File: src/rtl/sccomp_dbg_pkg.sv
// sccomp_dbg_pkg: shared state, command and halt-cause encodings for the
// single-cycle CPU debug controller.
package sccomp_dbg_pkg;
   typedef enum logic [2:0] {S_IDLE, S_RUN, S_STEP, S_DUMP_RD, S_DUMP_OUT} state_e;
   typedef enum logic [1:0] {OP_RUN = 2'd0, OP_HALT = 2'd1, OP_STEP = 2'd2, OP_DUMP = 2'd3} op_e;
   typedef enum logic [1:0] {C_RESET = 2'd0, C_REQUEST = 2'd1, C_BREAKPOINT = 2'd2, C_WATCHDOG = 2'd3} cause_e;
endpackage

File: src/rtl/sccomp_dbg_dump.sv
// sccomp_dbg_dump: register-file walker; reads registers 0..31 one at a time
// and presents each on a valid/ready output port.
module sccomp_dbg_dump
   import sccomp_dbg_pkg::*;
(
   input  logic        clk,
   input  logic        rstn,
   input  logic        start_i,
   input  logic        dump_ready_i,
   input  logic [31:0] reg_data_i,
   output logic        busy_o,
   output logic        dump_valid_o,
   output logic [4:0]  reg_sel_o,
   output logic [4:0]  dump_idx_o,
   output logic [31:0] dump_data_o
);
   state_e      phase_q, phase_d;
   logic [4:0]  idx_q, idx_d;
   logic [31:0] data_q, data_d;
   always_ff @(posedge clk or negedge rstn) begin
      if (!rstn) begin
         phase_q <= S_IDLE;
         idx_q   <= '0;
         data_q  <= '0;
      end else begin
         phase_q <= phase_d;
         idx_q   <= idx_d;
         data_q  <= data_d;
      end
   end
   always_comb begin
      phase_d = phase_q;
      idx_d   = idx_q;
      data_d  = data_q;
      case (phase_q)
         S_DUMP_RD: begin
            data_d  = reg_data_i;
            phase_d = S_DUMP_OUT;
         end
         S_DUMP_OUT: if (dump_ready_i) begin
            idx_d   = idx_q + 5'd1;
            phase_d = (idx_q == 5'd31) ? S_IDLE : S_DUMP_RD;
         end
         default: if (start_i) begin
            idx_d   = '0;
            phase_d = S_DUMP_RD;
         end
      endcase
   end
   assign busy_o       = phase_q != S_IDLE;
   assign dump_valid_o = phase_q == S_DUMP_OUT;
   assign reg_sel_o    = idx_q;
   assign dump_idx_o   = idx_q;
   assign dump_data_o  = data_q;
endmodule

File: src/rtl/sccomp_dbg_ctrl.sv
// sccomp_dbg_ctrl: run/halt/step/dump debug controller for a single-cycle CPU.
// Define SCCOMP_DBG_WDOG_EN to enable the MAX_CYCLES watchdog halt.
module sccomp_dbg_ctrl
   import sccomp_dbg_pkg::*;
#(
   parameter int unsigned MAX_CYCLES = 1000
) (
   input  logic        clk,
   input  logic        rstn,
   input  logic        cmd_valid,
   output logic        cmd_ready,
   input  logic [1:0]  cmd_op,
   input  logic [31:0] cmd_arg,
   input  logic [31:0] pc,
   output logic        cpu_en,
   output logic [4:0]  reg_sel,
   input  logic [31:0] reg_data,
   output logic        dump_valid,
   input  logic        dump_ready,
   output logic [4:0]  dump_idx,
   output logic [31:0] dump_data,
   output logic        halted,
   output logic [1:0]  halt_cause,
   output logic [31:0] cycle_cnt
);
`ifdef SCCOMP_DBG_WDOG_EN
   localparam bit WD_EN = 1'b1;
`else
   localparam bit WD_EN = 1'b0;
`endif
   state_e      mode_q, mode_d;
   cause_e      cause_q, cause_d;
   logic [31:0] bp_q, bp_d, cnt_q, cnt_d, cyc_q, cyc_d;
   logic        first_q, first_d;
   logic        busy, acc, exec, bp_hit, req_hit, wd_hit, stop;
   // The walker owns DUMP_RD/DUMP_OUT; mode_q stays IDLE while it is busy.
   sccomp_dbg_dump u_dump (
      .clk          (clk),
      .rstn         (rstn),
      .start_i      (acc && !exec && cmd_op == OP_DUMP),
      .dump_ready_i (dump_ready),
      .reg_data_i   (reg_data),
      .busy_o       (busy),
      .dump_valid_o (dump_valid),
      .reg_sel_o    (reg_sel),
      .dump_idx_o   (dump_idx),
      .dump_data_o  (dump_data)
   );
   assign cmd_ready  = !busy;
   assign acc        = cmd_valid && cmd_ready;
   assign exec       = mode_q != S_IDLE;
   assign bp_hit     = mode_q == S_RUN && !first_q && pc == bp_q;
   assign req_hit    = exec && acc && cmd_op == OP_HALT;
   assign wd_hit     = WD_EN && exec && cyc_q >= 32'(MAX_CYCLES);
   assign stop       = bp_hit || req_hit || wd_hit;
   assign cpu_en     = exec && !stop;
   assign halted     = !exec && !busy;
   assign halt_cause = cause_q;
   assign cycle_cnt  = cyc_q;
   always_ff @(posedge clk or negedge rstn) begin
      if (!rstn) begin
         mode_q  <= S_IDLE;
         cause_q <= C_RESET;
         bp_q    <= '0;
         cnt_q   <= '0;
         cyc_q   <= '0;
         first_q <= 1'b0;
      end else begin
         mode_q  <= mode_d;
         cause_q <= cause_d;
         bp_q    <= bp_d;
         cnt_q   <= cnt_d;
         cyc_q   <= cyc_d;
         first_q <= first_d;
      end
   end
   always_comb begin
      mode_d  = mode_q;
      cause_d = cause_q;
      bp_d    = bp_q;
      cnt_d   = cnt_q;
      cyc_d   = cyc_q;
      first_d = first_q;
      if (!exec) begin
         if (acc && cmd_op == OP_RUN) begin
            mode_d  = S_RUN;
            bp_d    = cmd_arg;
            cyc_d   = '0;
            first_d = 1'b1;
         end else if (acc && cmd_op == OP_STEP && cmd_arg != '0) begin
            mode_d = S_STEP;
            cnt_d  = cmd_arg;
            cyc_d  = '0;
         end
      end else if (stop) begin
         mode_d  = S_IDLE;
         cause_d = bp_hit ? C_BREAKPOINT : req_hit ? C_REQUEST : C_WATCHDOG;
      end else begin
         cyc_d   = cyc_q + {31'd0, ~&cyc_q};
         first_d = 1'b0;
         cnt_d   = (mode_q == S_STEP) ? cnt_q - 32'd1 : cnt_q;
         // Last step retires this cycle; leave before a further instruction runs.
         if (mode_q == S_STEP && cnt_q == 32'd1) begin
            mode_d  = S_IDLE;
            cause_d = C_REQUEST;
         end
      end
   end
endmodule

File: config.mk
export PLATFORM = ihp-sg13g2
export DESIGN_NAME = sccomp_dbg_ctrl
export DESIGN_NICKNAME = d
export VERILOG_FILES = /design/src/rtl/sccomp_dbg_pkg.sv /design/src/rtl/sccomp_dbg_dump.sv /design/src/rtl/sccomp_dbg_ctrl.sv
export SDC_FILE = /design/constraint.sdc
export NUM_CORES = 1
export LEC_CHECK = 0
export BUFFER_PORTS_ARGS = -buffer_cell sg13g2_buf_2
export CAP_MARGIN = 20
export CORE_UTILIZATION = 56
export CTS_BUF_LIST = sg13g2_buf_4
export DETAILED_ROUTE_END_ITERATION = 10
export PLACE_DENSITY_LB_ADDON = 0.05
export SLEW_MARGIN = 10
export SYNTH_ARGS = -nofsm -noshare
export SYNTH_HDL_FRONTEND = slang
export SYNTH_HIERARCHICAL = 1
export SYNTH_SLANG_ARGS = --single-unit
export TNS_END_PERCENT = 10
File: constraint.sdc
create_clock -name clk -period 2 [get_ports clk]
set_input_delay 0.4 -clock clk [delete_from_list [all_inputs] [get_ports clk]]
set_output_delay 0.4 -clock clk [all_outputs]
set_load 0.05 [all_outputs]
==> summary.txt, run 1 <==
GRT
  • First-pass GRT wire length: between 40 and 50 mm
  • GRT overflow: 0
  • Largest net degree at the start of global routing: 17
  • Grt Metal4 use: 0.001697
  • Vias in the first global route: approximately 7000
  • GR Layer Usage Metal3: 0.1767
  • Initial antenna violation count: 0
  • GR peak layer: Metal2
  • GRT Metal2 Usage: 0.3002
  • Gr usage total: 0.1164

Yosys
  • Synth cell types: 39
  • Combinational family with the most area after synthesis: simple AND/OR/NAND/NOR gates
  • Most frequent cells after synthesis: dfrbpq_1 (140), o21ai_1 (70), mux2_1 (69), nor2_1 (62), nand3_1 (54)
  • Syn Nets: a little under 900
  • XOR/XNOR Fraction of Synth Area: 0.05268
  • Post-synth top area share: 0.4978
  • Sequential area share after synthesis: 0.4978
  • Flop and latch count out of synthesis: 140
  • Synthesized area: 13780 sq um
  • Simple-Gate Fraction of Synth Area: 0.1978
  • Main flop type after synthesis: dfrbpq_1
  • Mux cell area share after synthesis: 0.09086
  • Post-synth top area cell: dfrbpq_1
  • YS warnings: 4
  • Post-Syn Area per Cell: 17.96 sq um
  • Top-count cell post-synth: dfrbpq_1
  • Synthesized instance count: between 700 and 800
  • Top post-synthesis cells by area: dfrbpq_1 (50%), mux2_1 (9.1%), o21ai_1 (4.6%)
  • Compound-Gate Fraction of Synth Area: 0.1041

Timing
  • Normalized max-slew margin: 0.8520
  • FMAX: 505.8 MHz
  • Max-fanout violation count: 1
  • Endpoints failing setup: 0
  • RSZ-0062 raised after global routing: yes
  • Clock period minus worst slack: between 1.5 and 2 ns
  • Worst clock skew: approximately 0.013 ns
  • Tcrit/Tclk final: 0.9884
  • Final critical-path setup slack: ~0.023 ns
  • Slew Viols, Final: 0
  • Final hold vios: 0
  • Slew @ Worst Pin: roughly 0.37 ns

Clocking
  • Htree depth: 5
  • Clock slew at reported path FFs: ~0.04 ns
  • Clock Sinks: between 100 and 150
  • Clock Path Buffers: 3
  • TritonCTS Buffers: between 40 and 50
  • Cts hold-fix bufs: 0
  • CTS tree: built
  • Clock latency on the worst-skew pair: 0.40 ns
  • Root buf cell: buf_4

Outcome
  • Status: finished, violations left
  • Violated checks: fanout limit

Placed design
  • Input/output buffers: roughly 180
  • Placer Congestion: 0.5586
  • Placed Cells: 994
  • Estimated wirelength of the detail-placed design: between 20 and 30 mm
  • Cell Area, Placed: roughly 16000 sq um
  • Post-Place Worst Slack: -0.05475 ns

Floorplan
  • Tapcells: 0
  • Core Region: about 24000 sq um
  • Die ar.: between 30000 and 40000 sq um
  • Die Height: 191.9 microns
  • Row count: between 40 and 50
  • Num ports: approximately 180
  • Die Span X: 191.9 microns
  • Starting Density: 0.5682

Routing
  • Routed Metal2 length: 17.44 mm
  • Metal3 wire len: roughly 14 mm
  • Detailed Route WL: 32.71 mm
  • Drt first pass iters: 5
  • Routed wl Metal4: 1.257 mm
  • Via-per-instance ratio: around 6.5
  • DRT antenna net count: 0
  • Drt drc: 0
  • DR vias: ~6900
  • Iteration-0 DRC Markers: 513
  • Wire per inst: about 31 microns

Pwr
  • VDD IR max: 7.724 mV
  • Switch Pwr: 0.003727 W
  • Share of power burned in registers: 0.516
  • Power share of the clock group: 0.146
  • Leak Pwr: around 580 nW
  • Combinational power share: 0.338
  • P per Cell Area: between 600 and 700 nW/um^2
  • Switching fraction of total power: 0.3266
  • Cell Int Power: 0.007683 W

Setup path
  • Crit path launch type: flop
  • CP Capture Type: output pin
  • Worst Path Arrival: roughly 1.6 ns
  • Crit path kind: reg -> out
  • Crit path max fanout: 2
  • Worst EP required: about 1.6 ns
  • Reg-to-reg slack, setup: ~0.26 ns

Cells and area
  • P&R area growth vs syn: 19.69%
  • Fill cell count: 1200
  • Fin area: ~16000 sq um
  • Post-layout util: 0.6800
  • Fin cells: about 1100
  • Final nets: 1146
  • N_diodes: 0
  • Fraction of layout cells with a size suffix above 1: 0.2628

Run
  • Max cap viols: 0

Worst hold path
  • Worst hold path class: in -> reg
==> critical path, stage by stage (launching register included) <==
cell and delay [ns]:
dfrbpq_1 0.20, xor2_1 0.11, nor4_2 0.21, nand4_1 0.13, or4_1 0.25, and2_1 0.12, nand2_2 0.05, inv_2 0.04
buf_8 0.09
==> cell families (layout without fill, tap and decap cells) <==
logic type | after synthesis | after routing
simple gates | 283 | 283
flops | 140 | 140
compound gates | 139 | 139
buf+inv | 86 | 373
mux | 69 | 69
xor+xnor | 50 | 50
==> metrics by stage <==
stage / setup TNS [ns] / power (W) / hold slack (ns)
after floorplan: 0 / 0.008586 / 0.2642
after global placement: -0.2411 / 0.009569 / 0.2879
after detailed placement: -0.4439 / 0.009702 / 0.2874
after CTS: 0 / 0.01138 / 0.1874
after global routing: -0.07402 / 0.01193 / 0.1591
final: 0 / 0.01141 / 0.2019
==> placed cells by master, fill, tap and decap left out, drive strengths merged <==
cell | synthesis | routed
nor4 | 26 | 26
xnor2 | 13 | 13
and4 | 6 | 6
nand3b | 6 | 6
or4 | 5 | 5
a22oi | 15 | 15
o21ai | 70 | 70
inv | 31 | 43
nor3 | 23 | 23
or3 | 11 | 11
nor2 | 63 | 63
buf | 55 | 330
mux2 | 69 | 69
xor2 | 37 | 37
nand2b | 8 | 8
and2 | 20 | 20
nand4 | 21 | 21
nand3 | 54 | 54
nand2 | 25 | 25
and3 | 6 | 6
dfrbpq | 140 | 140
a21o | 9 | 9
nor2b | 6 | 6
or2 | 3 | 3
a21oi | 27 | 27
a221oi | 18 | 18
==> state kept, by name, indices dropped and copies added, names as in the netlist <==
signal and count:
u_dump/dump_idx_o 5, halt_cause 2, bp_q 32, mode_q 2, u_dump/dump_data_o 32, u_dump/phase_q 2
first_q 1, cycle_cnt 32, cnt_q 32
==> power groups by stage <==
stage / clock (W) / combinational [W] / sequential, W
6_report: 0.00167 / 0.00385 / 0.00589
5_1_grt: 0.00181 / 0.00414 / 0.00598
3_3_place_gp: 0 / 0.00370 / 0.00587
3_5_place_dp: 0 / 0.00378 / 0.00592
4_1_cts: 0.00168 / 0.00382 / 0.00588
2_1_floorplan: 0 / 0.00214 / 0.00645
==> path summary, 6_finish.rpt <==
kind	from	endpoint	depth (start not counted)
setup reg to reg	cycle_cnt[1]	cycle_cnt[23]	8
hold reg to reg	cnt_q[15]	cnt_q[15]	2
min in group asynchronous	rstn	u_dump/dump_idx_o[3]	1
setup / recovery	bp_q[13]	cpu_en	8
hold / removal	reg_data[4]	u_dump/dump_data_o[4]	2
max in group asynchronous	rstn	cnt_q[7]	4
==> final cells by class <==
class                   instances  area (sq um)  area share
flip-flops and latches        140          6862      0.4161
clock inverters                12         65.32    0.003961
clock buffers                  49         711.2     0.04313
inverters                      31         172.4     0.01045
multi-input cells             541          6207      0.3764
repair buffers                281          2473      0.1500
==> timing repair <==
action	CTS	global route
endpoints found under the setup margin	1	1
gates resized for setup	5	8
setup buffers	0	0
pin swaps	3	4
==> per-layer routing <==
metal,share of wire,vias up
Metal5,0.00043,-
Metal4,0.038,2
Metal3,0.43,211
Metal2,0.53,3222
Metal1,-,3428
Note: power is estimated with default switching activity, not from simulation.
==> run 2: changes to the inputs <==
--- a/config.mk
+++ b/config.mk
@@ -7,7 +7,7 @@
 export LEC_CHECK = 0
 export BUFFER_PORTS_ARGS = -buffer_cell sg13g2_buf_2
 export CAP_MARGIN = 20
-export CORE_UTILIZATION = 56
+export CORE_UTILIZATION = 61
 export CTS_BUF_LIST = sg13g2_buf_4
 export DETAILED_ROUTE_END_ITERATION = 10
 export PLACE_DENSITY_LB_ADDON = 0.05
==> constraint.sdc (replaced) <==
create_clock -name clk -period 2.35 [get_ports clk]
set_input_delay 0.47 -clock clk [delete_from_list [all_inputs] [get_ports clk]]
set_output_delay 0.47 -clock clk [all_outputs]
set_load 0.05 [all_outputs]
==> summary.txt, run 2 (synthesis results as in run 1) <==
GRT
  • GRT overflow: 0 (unchanged)
  • Vias in the first global route: 6808 (-2.4%)
  • First-pass GRT wire length: 48.23 mm (-1.5%)
  • Gr usage total: 0.1230 (+0.006630)
  • Initial antenna violation count: 0 (unchanged)
  • Largest net degree at the start of global routing: 17 (unchanged)

Timing
  • FMAX: ~470 MHz
  • RSZ-0062 raised after global routing: no
  • Endpoints failing setup: 0 (unchanged)
  • Setup TNS: 0 ns (unchanged)
  • Max-fanout violation count: 1 (unchanged)
  • Clock period minus worst slack: roughly 2.1 ns
  • Worst clock skew: 0.01368 ns (+0.0005273 ns)
  • Normalized max-slew margin: 0.8002 (-0.05183)
  • Final hold vios: 0 (unchanged)
  • Slew @ Worst Pin: 0.5010 ns (+0.1300 ns)
  • Slew Viols, Final: 0 (unchanged)
  • Final critical-path setup slack: 0.2368 ns (+0.2136 ns)
  • Fin Hold WS: 0.2760 ns (+0.07413 ns)
  • Tcrit/Tclk final: 0.8993

Outcome
  • Violated checks: fanout limit
  • Status: finished, violations left

Setup path
  • Crit path cell chain: inv_1, nor4_1, nand4_1, or4_1, and2_1, nand2_1, inv_1, buf_2
  • Slowest CP cell: dfrbpq_1
  • Cell with the most instances on the worst path: inv_1
  • Max incr delay on CP: 0.24 ns (about the same)
  • Worst EP required: 1.88 ns (+0.28 ns)
  • CP Capture Type: output pin
  • Crit path kind: reg -> out
  • Crit path max fanout: 6 (+4)
  • Crit path launch type: flop
  • Worst Path Arrival: 1.64 ns (+0.06 ns)

Clocking
  • Htree depth: 5 (unchanged)
  • Post-CTS setup repair buffer count: 0 (unchanged)
  • Root buf cell: buf_4
  • Clock Path Buffers: 3 (unchanged)
  • Clock latency on the worst-skew pair: 0.39 ns (about the same)
  • Clock slew at reported path FFs: 0.04 ns (about the same)
  • CTS tree: built
  • TritonCTS Buffers: 49 (unchanged)
  • Clock Sinks: 140 (unchanged)

Pwr
  • Leak Pwr: 468.1 nW (-19%)
  • P per Cell Area: 594.9 nW/um^2 (-14%)
  • Total power: 0.009633 W (-16%)
  • VDD IR max: 6.671 mV (-14%)

Run
  • Max cap viols: 0 (unchanged)

Worst hold path
  • Worst hold path class: in -> reg

Cells and area
  • Most frequent cells in the layout: buf_2 (187), dfrbpq_1 (140), buf_1 (75)
  • N_diodes: 0 (unchanged)
  • Most common cell after layout, fill and taps aside: buf_2
  • Fraction of layout cells with a size suffix above 1: 0.2502 (-0.01257)
  • Post-layout util: 0.7335 (+0.05347)
  • P&R area growth vs syn: 17.53%
  • Fill cell count: 985 (-18%)
  • Final nets: 1127 (-1.7%)

Floorplan
  • Die Height: 185.3 microns (-3.4%)
  • Tapcells: 0 (unchanged)
  • Die Span X: 185.3 microns (-3.4%)
  • Core Region: 22080 sq um (-9.0%)
  • Num ports: 182 (unchanged)
  • Die ar.: 34330 sq um (-6.7%)
  • Starting Density: 0.6241 (+0.05594)
  • Row count: 39 (-4.9%)

Routing
  • Iteration-0 DRC Markers: 431 (-16%)
  • Wire per inst: 30.79 microns (-0.77%)
  • DR vias: 6814 (-0.71%)
  • Metal3 wire len: 13.23 mm (-5.5%)
  • Via-per-instance ratio: 6.584 (+1.1%)
  • Detailed Route WL: 31.87 mm (-2.6%)
  • DRT antenna net count: 0 (unchanged)
  • Routed Metal2 length: 17.23 mm (-1.2%)
  • Drt drc: 0 (unchanged)
  • Drt first pass iters: 5 (unchanged)
  • Routed wl Metal4: 1.331 mm (+5.9%)

Placed design
  • Estimated wirelength of the detail-placed design: 25.52 mm (-2.2%)
  • Placer Congestion: 0.5316 (-4.8%)
  • Input/output buffers: 181 (unchanged)
  • Post-Place Worst Slack: 0.2178 ns (+0.2726 ns)
-- run 2: cell count changes in the layout (fill, tap and decap cells not counted), moves of 2 or more --
cell,change
buf_1,-11
nor4_1,+5
nor4_2,-5
buf_4,-4
buf_8,-4
dfrbpq_1,+2
dfrbpq_2,-2
inv_1,+2
inv_2,-2
-- run 2: worst paths after layout --
path,startpoint,endpoint,slack (ns),cells after the start
min in group asynchronous,rstn,cycle_cnt[16],0.49,2
min,reg_data[14],u_dump/dump_data_o[14],0.28,2
max reg2reg,cycle_cnt[1],cycle_cnt[11],0.41,8
max,mode_q[0],cpu_en,0.24,8
max in group asynchronous,rstn,u_dump/dump_data_o[22],1.21,5
min reg2reg,cnt_q[15],cnt_q[15],0.29,2
-- run 2: timing repair --
action                                  in CTS  in global routing
endpoints found under the hold margin        0                  0
hold buffers                                 0                  0
endpoints found under the setup margin       0                  1
gates resized for setup                      0                  1
-- run 2: worst max-delay path, delay by kind of cell, from the launching register on --
family / cells / cell delay (ns)
buffers and inverters: 3 / 0.27
DFF: 1 / 0.24
and+or+nand+nor: 5 / 0.75
-- run 2: where the power goes --
part	internal [W]	total (W)	switching, W
clock	0.000775	0.00141	0.000637
combinational	0.00121	0.00322	0.00201
sequential	0.00450	0.00500	0.000505
total	0.00648	0.00963	0.00315
-- run 2: cell type report --
| cell class | count | area (sq um) | share of cell area |
|---|---|---|---|
| clock inverters | 12 | 65.32 | 0.004034 |
| clock buffers | 49 | 711.2 | 0.04392 |
| repair buffers | 262 | 2241 | 0.1384 |
| inverters | 31 | 168.7 | 0.01042 |
| flip-flops and latches | 140 | 6858 | 0.4235 |
| multi-input cells | 541 | 6149 | 0.3797 |
-- run 2: metal layers --
| metal | global-route usage | vias up | share of wire |
|---|---|---|---|
| Metal3 | 0.1816 | 221 | 0.42 |
| Metal4 | 0.003536 | 6 | 0.042 |
| Metal2 | 0.3223 | 3198 | 0.54 |
| Metal1 | - | 3389 | - |
| Metal5 | 0 | - | 0.0024 |
-- run 2: stage by stage --
stage	std cells	cell area (sq um)
global placement	974	15410
finish	1035	16190
CTS	1035	16180
floorplan	767	13780
global route	1035	16190
detailed placement	974	15410
